--- config.mk ---
export PLATFORM = asap7
export DESIGN_NAME = alu_mc
export DESIGN_NICKNAME = d
export VERILOG_FILES = /design/src/rtl/alu_mc.sv
export SDC_FILE = /design/constraint.sdc
export NUM_CORES = 1
export LEC_CHECK = 0
export BUFFER_PORTS_ARGS = -buffer_cell BUFx2_ASAP7_75t_R
export CAP_MARGIN = 20
export CELL_PAD_IN_SITES_DETAIL_PLACEMENT = 0
export CELL_PAD_IN_SITES_GLOBAL_PLACEMENT = 1
export CORE_MARGIN = 1
export CORE_UTILIZATION = 35
export CORNER = TC
export CTS_BUF_LIST = BUFx4_ASAP7_75t_R BUFx8_ASAP7_75t_R BUFx16f_ASAP7_75t_R
export CTS_CLUSTER_DIAMETER = 20
export DETAILED_ROUTE_END_ITERATION = 10
export PLACE_DENSITY_LB_ADDON = 0.25
export RECOVER_POWER = 100
export SYNTH_ARGS = -nofsm -noshare
export SYNTH_HDL_FRONTEND = slang
export SYNTH_SLANG_ARGS = --single-unit
--- constraint.sdc ---
# times in ps, capacitances in fF
create_clock -name clk -period 1236 [get_ports clk]
set_clock_uncertainty 10 [all_clocks]
set_input_delay 123.6 -clock clk [delete_from_list [all_inputs] [get_ports clk]]
set_output_delay 123.6 -clock clk [all_outputs]
set_load 1 [all_outputs]
--- src/rtl/alu_mc.sv ---
// Multi-cycle execute-stage ALU with valid/ready handshake on both sides.
// Single-cycle ops land in the output register on accept; MUL/MULH iterate shift-add over WIDTH cycles.
module alu_mc #(
  parameter int WIDTH  = 32,
  parameter bit MUL_EN = 1'b1
) (
  input  logic             clk,
  input  logic             rst_n,
  input  logic             in_valid,
  output logic             in_ready,
  input  logic [WIDTH-1:0] val1,
  input  logic [WIDTH-1:0] val2,
  input  logic [3:0]       exec_cmd,
  input  logic             C_in,
  output logic             out_valid,
  input  logic             out_ready,
  output logic [WIDTH-1:0] ALU_res,
  output logic             C_out,
  output logic             V,
  output logic             Z,
  output logic             N
);

  localparam int CW = (WIDTH > 1) ? $clog2(WIDTH) : 1;

  typedef enum logic {S_IDLE, S_MUL} state_t;

  state_t               r_state;
  logic [CW-1:0]        r_cnt;
  logic [2*WIDTH-1:0]   r_acc;
  logic [2*WIDTH-1:0]   r_mcand;
  logic [WIDTH-1:0]     r_mplier;
  logic                 r_mulh;
  logic                 r_out_valid;
  logic [WIDTH-1:0]     r_res;
  logic                 r_c, r_v, r_z, r_n;

  logic                 w_out_free;
  logic                 w_accept;
  logic                 w_is_mul;
  logic [WIDTH:0]       w_sum;
  logic [WIDTH-1:0]     w_res;
  logic                 w_c, w_v;
  logic [2*WIDTH-1:0]   w_acc_next;
  logic [WIDTH-1:0]     w_mul_res;

  assign w_out_free = !r_out_valid || out_ready;
  assign in_ready   = rst_n && (r_state == S_IDLE) && w_out_free;
  assign w_accept   = in_valid && in_ready;
  assign w_is_mul   = MUL_EN && ((exec_cmd == 4'b1010) || (exec_cmd == 4'b1011));

  always_comb begin
    w_sum = '0;
    w_res = '0;
    w_c   = 1'b0;
    w_v   = 1'b0;
    case (exec_cmd)
      4'b0001: w_res = val2;
      4'b1001: w_res = ~val2;
      4'b0010, 4'b0011: begin
        w_sum = {1'b0, val1} + {1'b0, val2} + {{WIDTH{1'b0}}, exec_cmd[0] & C_in};
        w_res = w_sum[WIDTH-1:0];
        w_c   = w_sum[WIDTH];
        w_v   = (val1[WIDTH-1] == val2[WIDTH-1]) && (w_sum[WIDTH-1] != val1[WIDTH-1]);
      end
      4'b0100, 4'b0101: begin
        // SUB adds the +1 of two's complement; SBC substitutes the incoming carry
        w_sum = {1'b0, val1} + {1'b0, ~val2} + {{WIDTH{1'b0}}, exec_cmd[0] ? C_in : 1'b1};
        w_res = w_sum[WIDTH-1:0];
        w_c   = w_sum[WIDTH];
        w_v   = (val1[WIDTH-1] != val2[WIDTH-1]) && (w_sum[WIDTH-1] != val1[WIDTH-1]);
      end
      4'b0110: w_res = val1 & val2;
      4'b0111: w_res = val1 | val2;
      4'b1000: w_res = val1 ^ val2;
      default: w_res = '0;
    endcase
  end

  // Once the multiplier has shifted out, further steps add nothing, so a stalled
  // completion can keep stepping without disturbing the accumulator.
  assign w_acc_next = r_acc + (r_mplier[0] ? r_mcand : '0);
  assign w_mul_res  = r_mulh ? w_acc_next[2*WIDTH-1:WIDTH] : w_acc_next[WIDTH-1:0];

  always_ff @(posedge clk) begin
    if (!rst_n) begin
      r_state     <= S_IDLE;
      r_cnt       <= '0;
      r_out_valid <= 1'b0;
      r_res       <= '0;
      r_c         <= 1'b0;
      r_v         <= 1'b0;
      r_z         <= 1'b0;
      r_n         <= 1'b0;
    end else begin
      if (r_out_valid && out_ready)
        r_out_valid <= 1'b0;
      case (r_state)
        S_IDLE: begin
          if (w_accept) begin
            if (w_is_mul) begin
              r_acc    <= '0;
              r_mcand  <= {{WIDTH{1'b0}}, val1};
              r_mplier <= val2;
              r_mulh   <= exec_cmd[0];
              r_cnt    <= '0;
              r_state  <= S_MUL;
            end else begin
              r_out_valid <= 1'b1;
              r_res       <= w_res;
              r_c         <= w_c;
              r_v         <= w_v;
              r_z         <= (w_res == '0);
              r_n         <= w_res[WIDTH-1];
            end
          end
        end
        S_MUL: begin
          r_acc    <= w_acc_next;
          r_mcand  <= r_mcand << 1;
          r_mplier <= r_mplier >> 1;
          if (r_cnt == CW'(WIDTH-1)) begin
            if (w_out_free) begin
              r_out_valid <= 1'b1;
              r_res       <= w_mul_res;
              r_c         <= 1'b0;
              r_v         <= 1'b0;
              r_z         <= (w_mul_res == '0);
              r_n         <= w_mul_res[WIDTH-1];
              r_state     <= S_IDLE;
            end
          end else begin
            r_cnt <= r_cnt + CW'(1);
          end
        end
        default: r_state <= S_IDLE;
      endcase
    end
  end

  assign out_valid = r_out_valid;
  assign ALU_res   = r_res;
  assign C_out     = r_c;
  assign V         = r_v;
  assign Z         = r_z;
  assign N         = r_n;

endmodule
==> results of run 1 <==
[flip-flops by register name, indices dropped and copies added (netlist names)]
signal / flops
r_cnt: 5
C_out: 1
out_valid: 1
r_mplier: 32
r_mulh: 1
V: 1
Z: 1
r_mcand: 64
ALU_res: 32
r_state: 1
r_acc: 64
[where the power goes]
| group | switching, mW | leakage (nW) | internal (mW) |
|---|---|---|---|
| sequential | 0.144 | 45.9 | 0.303 |
| clock | 0.0861 | 9.70 | 0.0999 |
| combinational | 0.644 | 254 | 0.605 |
[per-layer routing]
metal	up-vias	part of all wire [%]	GRT usage [%]
M7	-	0	0
M6	0	0	0
M5	0	2.4	1.72
M4	168	8.5	2.20
M3	1895	48	22.0
M2	17200	42	27.6
M1	10800	-	-
[how the worst max path moves through the flow]
stage,to,cells past startpoint
finish,Z$_SDFFE_PN0P_,14
global route,Z$_SDFFE_PN0P_,14
CTS,Z$_SDFFE_PN0P_,14
detailed placement,Z$_SDFFE_PN0P_,18
global placement,Z$_SDFFE_PN0P_,18
floorplan,Z$_SDFFE_PN0P_,23
[final cells by class]
class	count	area share, %
well taps	301	2.36
clock inverters	8	0.306
inverters	201	2.37
repair buffers	133	2.72
flip-flops and latches	203	15.9
clock buffers	20	1.53
multi-input cells	2431	74.8
[cells by family after synthesis]
| group | Yosys count | share of synthesized area [%] |
|---|---|---|
| DFF | 203 | 16.0 |
| and+or+nand+nor | 980 | 24.3 |
| adders and majority gates | 95 | 3.45 |
| AOI/OAI and AO/OA | 1077 | 35.2 |
| buffers and inverters | 506 | 8.94 |
| xor gates and xnor gates | 279 | 12.1 |
[through the flow]
step	power [mW]	std cells
finish	1.88	3297
global route	1.94	3297
CTS	1.87	3297
detailed placement	1.69	3269
global placement	1.68	3269
floorplan	1.54	3140
[Yosys cell counts (all sizes together), types with 54 or more instances]
cell    instances  share of area (%)
DFFHQN        203                 16
NAND2         159                3.8
BUF           305                6.6
XNOR2         191                8.3
OA21          149                4.1
OAI22          68                2.7
AND2          185                4.4
NOR2          148                3.6
MAJ            91                3.2
OAI21         128                4.0
AND4           55                1.5
AO21          239                5.7
AOI21         125                3.9
OA211         103                3.2
XOR2           88                3.8
OR3           108                2.6
AND3          112                2.6
OR4            54                1.5
OR2           120                2.8
INV           201                2.4
AO32           65                2.1
[worst register-to-register path, stage by stage, from the launching register on]
cell and delay, ps:
DFFHQNx1_ASAP7_75t_R 172, BUFx2_ASAP7_75t_R 160, NOR2x1_ASAP7_75t_R 80, XNOR2x1_ASAP7_75t_R 38
OA31x2_ASAP7_75t_R 28, OR4x1_ASAP7_75t_R 50, OR5x1_ASAP7_75t_R 52, OA211x2_ASAP7_75t_R 44
OR5x1_ASAP7_75t_R 48, AND4x1_ASAP7_75t_R 22, XNOR2x2_ASAP7_75t_R 32, OA21x2_ASAP7_75t_R 23
AND4x1_ASAP7_75t_R 31, AND5x1_ASAP7_75t_R 44, AO31x2_ASAP7_75t_R 22
==> metrics.md, run 1 <==
| Metric | Value |
|---|---|
| Run status | `finished with violations` |
| Failing checks | `max-slew violations` |
| Hold Crit Start | `r_mcand[63]$_SDFFCE_PN0P_` |
| Total Negative Setup Slacks | `0 ps` |
| Number of placement rows | `120` |
| Maximum level of the CTS H-tree | `1` |
| Inserted Clock Buffers | `16` |
| Critical R2R Capture | `Z$_SDFFE_PN0P_` |
| Horizontal die dimension | `34.5 µm` |
| Syn Std Cell Area | `370 µm²` |
| Final layout net count | `3063` |
| Pin count of the biggest net entering global routing | `112` |
| Reg-to-reg critical path startpoint | `r_mplier[0]$_DFFE_PP_` |
| Asr flop ratio synth | `0%` |
| Number of sinks on the clock net | `203` |
| Wl on M2 | `4.76 mm` |
| Grt ovf | `0` |
| Post-detailed-route wirelength per cell | `3.47 µm` |
| Iteration-0 DRC Markers | `801` |
| Fmax | `1150 MHz` |
| Buffer cell driving the clock tree root | `BUFx8_ASAP7_75t_R` |
| Power per cell area | `5070 nW/µm²` |
| Final hold slack | `41.0 ps` |
| Number of distinct library cells after synthesis | `50` |
| Post-CTS setup buffer count | `0` |
| Final GP Congestion | `0.632` |
| Avg Inst Size Synth | `0.118 µm²` |
| Worst-margin pin slew | `495 ps` |
| Hold worst-path end | `r_mcand[63]$_SDFFCE_PN0P_` |
| R2R depth | `14` |
| Critical Path Sink Type | `flop` |
| Critical path fanouts, max | `64` |
| Post-CTS sizing | `0` |
| M3 wire length | `5.45 mm` |
| Fin util | `35.3%` |
| Total M4 wirelength after detailed routing | `972 µm` |
| Slowest Stage Delay on Critical Path | `172 ps` |
| Die area | `1190 µm²` |
| Synth-to-layout area growth | `0.390%` |
| Via Count | `30100` |
| Fraction of final layout cells with drive strength greater than 1 | `39.3%` |
| Number of hold violations in the final report | `0` |
| Synthesized flop and latch total | `203` |
| Commonest cells after routing, fill and taps aside | `AO21x1_ASAP7_75t_R, DFFHQNx1_ASAP7_75t_R, INVx1_ASAP7_75t_R, AND2x2_ASAP7_75t_R, XNOR2x2_ASAP7_75t_R` |
| Reported max-cap violation count | `0` |
| Total detailed-routing wirelength | `11.5 mm` |
| Gate count of the mapped netlist | `3140` |
| Initial core utilization | `35.2%` |
| Max IR drop VDD | `2.03 mV` |
| Total of buffers placed on input and output ports | `110` |
| Static leakage power | `309 nW` |
| Clock tree from TritonCTS | `done` |
| CP max stage cell | `DFFHQNx1_ASAP7_75t_R` |
| Final worst-path cycle share | `70.3%` |
| R2r setup slk | `367 ps` |
| Length of the first detailed-routing pass in iterations | `5` |
| Number of endpoints failing setup at the final stage | `0` |
| Worst hold path stage count | `1` |
| Critical Path, Cell by Cell | `BUFx2, NOR2x1, XNOR2x1, OA31x2, OR4x1, OR5x1, OA211x2, OR5x1, AND4x1, XNOR2x2, OA21x2, AND4x1, AND5x1, AO31x2` |
| Setup slack after placement | `501 ps` |
| Element type at the critical path start | `flop` |
| Type of the worst setup path | `reg -> reg` |
| Family with the most delay on the worst path | `simple AND/OR/NAND/NOR gates` |
| Estimated wirelength of the detail-placed design | `8.94 mm` |
| Area used by multi-input combinational logic | `278 µm²` |
| Post-Layout Inst Area | `371 µm²` |
| Global-route wire length before repair | `16.2 mm` |
| Hold-fix buffer count after cts | `0` |
| Number of diodes added for antenna fixing | `0` |
| Storage element area | `59.2 µm²` |
| I/O pin total | `111` |
| Syn. warnings | `1` |
| RSZ-0062 raised after global routing | `false` |
| Final WS setup | `367 ps` |
| Count of final max-slew check failures | `197` |
| Fill cell instance count of the final layout | `5140` |
| Floorplan core area | `1050 µm²` |
| Commonest register cell after synthesis | `DFFHQNx1_ASAP7_75t_R` |
| Clk slew on worst S/H paths | `18 ps` |
| Most frequent standard cell in the layout excluding fill and tap cells | `AO21x1_ASAP7_75t_R` |
| Final critical path time including I/O delays and setup | `869 ps` |
| Count of unresolved DRC violations after routing | `0` |
| Sequential cell area fraction in the yosys report | `16.0%` |
| Area after detailed placement | `365 µm²` |
| Required arrival time at the worst endpoint | `1302 ps` |
| Number of antenna-violating nets in the routed design | `0` |
| Worst setup path startpoint | `r_mplier[0]$_DFFE_PP_` |
| DIE HEIGHT | `34.5 µm` |
| Classification of the worst-slack hold path | `reg -> reg` |
| Max clock buf depth | `3` |
| Slew headroom | `-54.7%` |
| Syn Nets | `3217` |
| Via count normalized by instance count | `9.13` |
| Clk Latency, worst-skew pair | `94 ps` |
| Buffering stage count on the worst path with inverters included | `1` |
| Vias in the first global route | `25300` |
| Gr usage total | `11.1%` |
| WP data arrival | `935 ps` |
(Power assumes the default switching activity.)
==> run 2: changes to the inputs <==
clock period = 880 ps   (was 1236 ps; I/O delays follow)
==> metrics.md, run 2 (synthesis results as in run 1) <==
| Metric | Value |
|---|---|
| Number of diodes added for antenna fixing | `0 (unchanged)` |
| Post-CTS sizing | `0 (unchanged)` |
| Synth-to-layout area growth | `0.741% (was 0.390%)` |
| Global-route wire length before repair | `16.4 mm (was 16.2 mm)` |
| Number of endpoints failing setup at the final stage | `0 (unchanged)` |
| Critical R2R Capture | `Z$_SDFFE_PN0P_ (unchanged)` |
| Run status | `finished, final reports clean (was finished with violations)` |
| Final WS setup | `113 ps (was 367 ps)` |
| Length of the first detailed-routing pass in iterations | `4 (was 5)` |
| Critical Path Sink Type | `flop (unchanged)` |
| Final hold slack | `26.4 ps (was 41.0 ps)` |
| WP data arrival | `831 ps (was 935 ps)` |
| Hold-fix buffer count after cts | `0 (unchanged)` |
| Power per cell area | `7140 nW/µm² (was 5070 nW/µm²)` |
| Post-CTS setup buffer count | `0 (unchanged)` |
| Total detailed-routing wirelength | `11.6 mm (was 11.5 mm)` |
| Total of buffers placed on input and output ports | `110 (unchanged)` |
| Pin count of the biggest net entering global routing | `128 (was 112)` |
| Number of antenna-violating nets in the routed design | `0 (unchanged)` |
| Reg-to-reg critical path startpoint | `r_mplier[0]$_DFFE_PP_ (unchanged)` |
| Buffer cell driving the clock tree root | `BUFx8_ASAP7_75t_R (unchanged)` |
| Vias in the first global route | `25500 (was 25300)` |
| Max clock buf depth | `3 (unchanged)` |
| Largest registers | `r_acc x64, r_mcand x64 (unchanged)` |
| Classification of the worst-slack hold path | `in -> reg (was reg -> reg)` |
| Total Negative Setup Slacks | `0 ps (unchanged)` |
| Placed Cells | `3273 (was 3269)` |
| Element type at the critical path start | `flop (unchanged)` |
| Count of unresolved DRC violations after routing | `0 (unchanged)` |
| Die area | `1190 µm² (unchanged)` |
| Final critical path time including I/O delays and setup | `767 ps (was 869 ps)` |
| Reported max-cap violation count | `0 (unchanged)` |
| Via count normalized by instance count | `9.10 (was 9.13)` |
| Clock tree from TritonCTS | `done (unchanged)` |
| R2r setup slk | `113 ps (was 367 ps)` |
| Critical path fanouts, max | `85 (was 64)` |
| R2R depth | `14 (unchanged)` |
| Inserted Clock Buffers | `16 (unchanged)` |
| RSZ-0062 raised after global routing | `false (unchanged)` |
| Maximum level of the CTS H-tree | `1 (unchanged)` |
| Count of final max-slew check failures | `0 (was 197)` |
| Required arrival time at the worst endpoint | `944 ps (was 1302 ps)` |
| Initial core utilization | `35.2% (unchanged)` |
| Clk slew on worst S/H paths | `17 ps (was 18 ps)` |
| Static leakage power | `312 nW (was 309 nW)` |
| Max IR drop VDD | `2.69 mV (was 2.03 mV)` |
| Hold worst-path end | `r_mplier[31]$_SDFFCE_PP0P_ (was r_mcand[63]$_SDFFCE_PN0P_)` |
| Most frequent standard cell in the layout excluding fill and tap cells | `AO21x1_ASAP7_75t_R (unchanged)` |
| Estimated wirelength of the detail-placed design | `8.97 mm (was 8.94 mm)` |
| Hold Crit Start | `val2[31] (was r_mcand[63]$_SDFFCE_PN0P_)` |
| Type of the worst setup path | `reg -> reg (unchanged)` |
| Via Count | `30100 (about the same)` |
| Commonest cells after routing, fill and taps aside | `AO21x1_ASAP7_75t_R, DFFHQNx1_ASAP7_75t_R, INVx1_ASAP7_75t_R, AND2x2_ASAP7_75t_R, XNOR2x2_ASAP7_75t_R (unchanged)` |
| Clk Latency, worst-skew pair | `91 ps (was 94 ps)` |
| Worst hold path stage count | `3 (was 1)` |
| Number of sinks on the clock net | `203 (unchanged)` |
| DIE HEIGHT | `34.5 µm (unchanged)` |
| Number of hold violations in the final report | `0 (unchanged)` |
| Worst-margin pin slew | `317 ps (was 495 ps)` |
| Number of placement rows | `120 (unchanged)` |
| Final layout net count | `3068 (was 3063)` |
| Iteration-0 DRC Markers | `786 (was 801)` |
| Horizontal die dimension | `34.5 µm (unchanged)` |
| Fraction of final layout cells with drive strength greater than 1 | `39.4% (was 39.3%)` |
| Grt ovf | `0 (unchanged)` |
| Number of standard cells in the final layout excluding fillers | `3302 (was 3297)` |
| Fmax | `1300 MHz (was 1150 MHz)` |
| Floorplan core area | `1050 µm² (unchanged)` |
| Gr usage total | `11.2% (was 11.1%)` |
| Final GP Congestion | `0.628 (was 0.632)` |
| Slew headroom | `0.804% (was -54.7%)` |
| Setup slack after placement | `162 ps (was 501 ps)` |
| Final worst-path cycle share | `87.2% (was 70.3%)` |
| I/O pin total | `111 (unchanged)` |
| Post-detailed-route wirelength per cell | `3.50 µm (was 3.47 µm)` |
[run 2: area by class of cell]
type,count,area (µm²)
tap,301,8.78
clock inverter,7,1.22
timing repair buffer,138,11.0
multi-input combinational,2431,278
clock buffer,21,5.93
inverter,201,8.79
fill,5102,679
sequential,203,59.2
[run 2: how the worst max path moves through the flow]
stage / startpoint / end / slack [ps] / depth (start not counted)
after floorplan: r_mplier[0]$_DFFE_PP_ / Z$_SDFFE_PN0P_ / 111 / 23
after global placement: r_mplier[0]$_DFFE_PP_ / Z$_SDFFE_PN0P_ / 159 / 14
after detailed placement: r_mplier[0]$_DFFE_PP_ / Z$_SDFFE_PN0P_ / 162 / 14
after CTS: r_mplier[0]$_DFFE_PP_ / Z$_SDFFE_PN0P_ / 157 / 14
after global routing: r_mplier[0]$_DFFE_PP_ / Z$_SDFFE_PN0P_ / 114 / 14
final: r_mplier[0]$_DFFE_PP_ / Z$_SDFFE_PN0P_ / 113 / 14
[run 2: worst max-delay path, cell delays in order, from the launching register on]
cell,delay [ps]
DFFHQNx3_ASAP7_75t_R,105
BUFx10_ASAP7_75t_R,48
NOR2x1_ASAP7_75t_R,54
XNOR2x2_ASAP7_75t_R,41
AO32x1_ASAP7_75t_R,46
AND4x1_ASAP7_75t_R,61
AND2x2_ASAP7_75t_R,31
AOI221x1_ASAP7_75t_R,34
OA21x2_ASAP7_75t_R,45
XOR2x2_ASAP7_75t_R,43
OA21x2_ASAP7_75t_R,32
AND4x1_ASAP7_75t_R,33
AND4x1_ASAP7_75t_R,31
AND5x1_ASAP7_75t_R,45
AO31x2_ASAP7_75t_R,23
[run 2: stage by stage]
stage / power [mW] / instance area, µm² / util, %
global route: 2.74 / 373 / 35.4
floorplan: 2.16 / 370 / -
detailed placement: 2.38 / 366 / 34.8
global placement: 2.38 / 365 / 34.7
finish: 2.66 / 373 / 35.4
CTS: 2.65 / 373 / 35.4
[run 2: layer usage]
metal	up-vias	wire length [µm]	track usage (%)	share of wire (%)
M5	0	201	1.39	1.7
M4	158	1050	2.48	9.1
M3	1891	5420	21.7	47
M7	-	0	0	0
M1	10800	-	-	-
M2	17200	4900	28.6	42
M6	0	0	0	0
[run 2: power by group]
group / leakage [nW] / switching, mW / internal [mW] / total, mW
clock: 10.3 / 0.124 / 0.147 / 0.271
combinational: 256 / 0.915 / 0.850 / 1.76
sequential: 46.0 / 0.199 / 0.426 / 0.625
total: 312 / 1.24 / 1.42 / 2.66
==> run 3: changes to the inputs <==
GPL_TIMING_DRIVEN = 0   (was unset)
PLACE_DENSITY_LB_ADDON = 0.1   (was 0.25)
==> metrics.md, run 3 (synthesis results as in run 1) <==
| Metric | Value |
|---|---|
| Final hold slack | `29.6 ps (was 26.4 ps)` |
| Clock tree from TritonCTS | `done (unchanged)` |
| Length of the first detailed-routing pass in iterations | `5 (was 4)` |
| Post-layout power | `2.77 mW (was 2.66 mW)` |
| DIE HEIGHT | `34.5 µm (unchanged)` |
| Static leakage power | `331 nW (was 312 nW)` |
| Iteration-0 DRC Markers | `812 (was 786)` |
| Post-detailed-route wirelength per cell | `3.78 µm (was 3.50 µm)` |
| Via Count | `31100 (was 30100)` |
| Post-Layout Inst Area | `389 µm² (was 373 µm²)` |
| Fmax | `1170 MHz (was 1300 MHz)` |
| Fin util | `37.0% (was 35.4%)` |
| Initial core utilization | `35.2% (unchanged)` |
| Final critical path time including I/O delays and setup | `855 ps (was 767 ps)` |
| Post-CTS sizing | `0 (unchanged)` |
| Total detailed-routing wirelength | `13.3 mm (was 11.6 mm)` |
| Number of antenna-violating nets in the routed design | `0 (unchanged)` |
| Max IR drop VDD | `2.63 mV (was 2.69 mV)` |
| Setup slack after placement | `-40.9 ps (was 162 ps)` |
| Fraction of final layout cells with drive strength greater than 1 | `43.4% (was 39.4%)` |
| RSZ-0062 raised after global routing | `false (unchanged)` |
| Largest registers | `r_acc x64, r_mcand x64 (unchanged)` |
| Inserted Clock Buffers | `15 (was 16)` |
| Pin count of the biggest net entering global routing | `29 (was 128)` |
| Classification of the worst-slack hold path | `in -> reg (unchanged)` |
| Number of placement rows | `120 (unchanged)` |
| Area after detailed placement | `383 µm² (was 366 µm²)` |
| Worst-margin pin slew | `191 ps (was 317 ps)` |
| Number of endpoints failing setup at the final stage | `0 (unchanged)` |
| Most frequent standard cell in the layout excluding fill and tap cells | `BUFx2_ASAP7_75t_R (was AO21x1_ASAP7_75t_R)` |
| Commonest cells after routing, fill and taps aside | `BUFx2_ASAP7_75t_R, AO21x1_ASAP7_75t_R, DFFHQNx1_ASAP7_75t_R, INVx1_ASAP7_75t_R, AND2x2_ASAP7_75t_R (was AO21x1_ASAP7_75t_R, DFFHQNx1_ASAP7_75t_R, INVx1_ASAP7_75t_R, AND2x2_ASAP7_75t_R, XNOR2x2_ASAP7_75t_R)` |
| Critical Path Sink Type | `flop (unchanged)` |
| Horizontal die dimension | `34.5 µm (unchanged)` |
| Count of final max-slew check failures | `0 (unchanged)` |
| Count of unresolved DRC violations after routing | `0 (unchanged)` |
| Reported max-cap violation count | `0 (unchanged)` |
| Floorplan core area | `1050 µm² (unchanged)` |
| Estimated wirelength of the detail-placed design | `10.9 mm (was 8.97 mm)` |
| Run status | `finished, final reports clean (unchanged)` |
| Wl on M2 | `5.18 mm (was 4.90 mm)` |
| Hold-fix buffer count after cts | `0 (unchanged)` |
| Slew headroom | `40.2% (was 0.804%)` |
| Maximum level of the CTS H-tree | `1 (unchanged)` |
| Final WS setup | `25.4 ps (was 113 ps)` |
| Gr usage total | `12.9% (was 11.2%)` |
| Buffer cell driving the clock tree root | `BUFx8_ASAP7_75t_R (unchanged)` |
| M3 wire length | `6.95 mm (was 5.42 mm)` |
| Critical path fanouts, max | `37 (was 85)` |
| Final layout net count | `3289 (was 3068)` |
| I/O pin total | `111 (unchanged)` |
| Clk Latency, worst-skew pair | `89 ps (was 91 ps)` |
| Type of the worst setup path | `reg -> reg (unchanged)` |
| Final GP Congestion | `0.654 (was 0.628)` |
| Clk slew on worst S/H paths | `16 ps (was 17 ps)` |
| Number of diodes added for antenna fixing | `0 (unchanged)` |
| Number of sinks on the clock net | `203 (unchanged)` |
| Max clock buf depth | `3 (unchanged)` |
| Grt ovf | `0 (unchanged)` |
| Total of buffers placed on input and output ports | `58 (was 110)` |
| Post-CTS setup buffer count | `0 (unchanged)` |
| Via count normalized by instance count | `8.82 (was 9.10)` |
| Global-route wire length before repair | `18.4 mm (was 16.4 mm)` |
| Number of hold violations in the final report | `0 (unchanged)` |
| Synth-to-layout area growth | `5.09% (was 0.741%)` |
| Final worst-path cycle share | `97.1% (was 87.2%)` |
| WP data arrival | `917 ps (was 831 ps)` |
| Vias in the first global route | `27000 (was 25500)` |
| Power per cell area | `7140 nW/µm² (about the same)` |
| Die area | `1190 µm² (unchanged)` |
| Element type at the critical path start | `flop (unchanged)` |
| Total M4 wirelength after detailed routing | `838 µm (was 1.05 mm)` |
| Required arrival time at the worst endpoint | `942 ps (was 944 ps)` |
[run 3: cell count changes in the layout (fill, tap and decap cells not counted), moves of 2 or more]
cell                  delta
BUFx6f_ASAP7_75t_R       +2
DFFHQNx1_ASAP7_75t_R     +2
BUFx2_ASAP7_75t_R      +220
BUFx16f_ASAP7_75t_R      -2
BUFx12f_ASAP7_75t_R      +5
BUFx10_ASAP7_75t_R       -2
BUFx3_ASAP7_75t_R        -5
BUFx4f_ASAP7_75t_R       +3
[run 3: per-stage QoR]
step                      setup TNS (ps)  cells
final                                  0   3521
after floorplan                        0   3140
after global placement             -44.8   3499
after CTS                              0   3522
after global routing                   0   3521
after detailed placement           -40.9   3499
[run 3: layout make-up]
class | count | area (µm²)
sequential | 203 | 59.2
timing repair buffer | 58 | 4.23
inverter | 201 | 8.79
clock buffer | 19 | 5.29
fill | 5385 | 663
buffer | 302 | 23.5
multi-input combinational | 2431 | 278
tap | 301 | 8.78
clock inverter | 6 | 1.30
[run 3: worst max-delay path: stages, from the launching register on]
cell and delay (ps):
DFFHQNx1_ASAP7_75t_R 53, BUFx6f_ASAP7_75t_R 26, BUFx12f_ASAP7_75t_R 22, BUFx4f_ASAP7_75t_R 37, BUFx4f_ASAP7_75t_R 37, BUFx3_ASAP7_75t_R 48, OR2x2_ASAP7_75t_R 49, FAx1_ASAP7_75t_R 22
INVx1_ASAP7_75t_R 25, AO221x1_ASAP7_75t_R 35, OA221x2_ASAP7_75t_R 47, OA21x2_ASAP7_75t_R 31, OR5x1_ASAP7_75t_R 47, OA211x2_ASAP7_75t_R 50, OR5x1_ASAP7_75t_R 49, AND4x1_ASAP7_75t_R 23
XNOR2x2_ASAP7_75t_R 34, OA21x2_ASAP7_75t_R 26, AND4x1_ASAP7_75t_R 31, AND5x1_ASAP7_75t_R 44, AO31x2_ASAP7_75t_R 23
[run 3: worst paths after layout]
path | startpoint | end | depth (start not counted) | slack [ps]
min | val2[31] | r_mplier[31]$_SDFFCE_PP0P_ | 3 | 30
max | r_mplier[0]$_DFFE_PP_ | Z$_SDFFE_PN0P_ | 20 | 25
max reg2reg | r_mplier[0]$_DFFE_PP_ | Z$_SDFFE_PN0P_ | 20 | 25
min reg2reg | r_mplier[12]$_DFFE_PP_ | r_mplier[12]$_DFFE_PP_ | 1 | 41
[run 3: power by group]
part	internal [mW]	total [mW]	switching, mW
registers	0.424	0.477	0.0534
logic	0.912	2.05	1.13
clock network	0.132	0.251	0.120
[run 3: routing by layer]
layer,GRT usage [%],vias to the layer above,part of all wire (%)
M7,0,-,0
M6,0,0,0
M5,2.18,0,2.5
M4,1.72,169,6.3
M3,28.8,1622,52
M2,29.1,18000,39
M1,-,11300,-
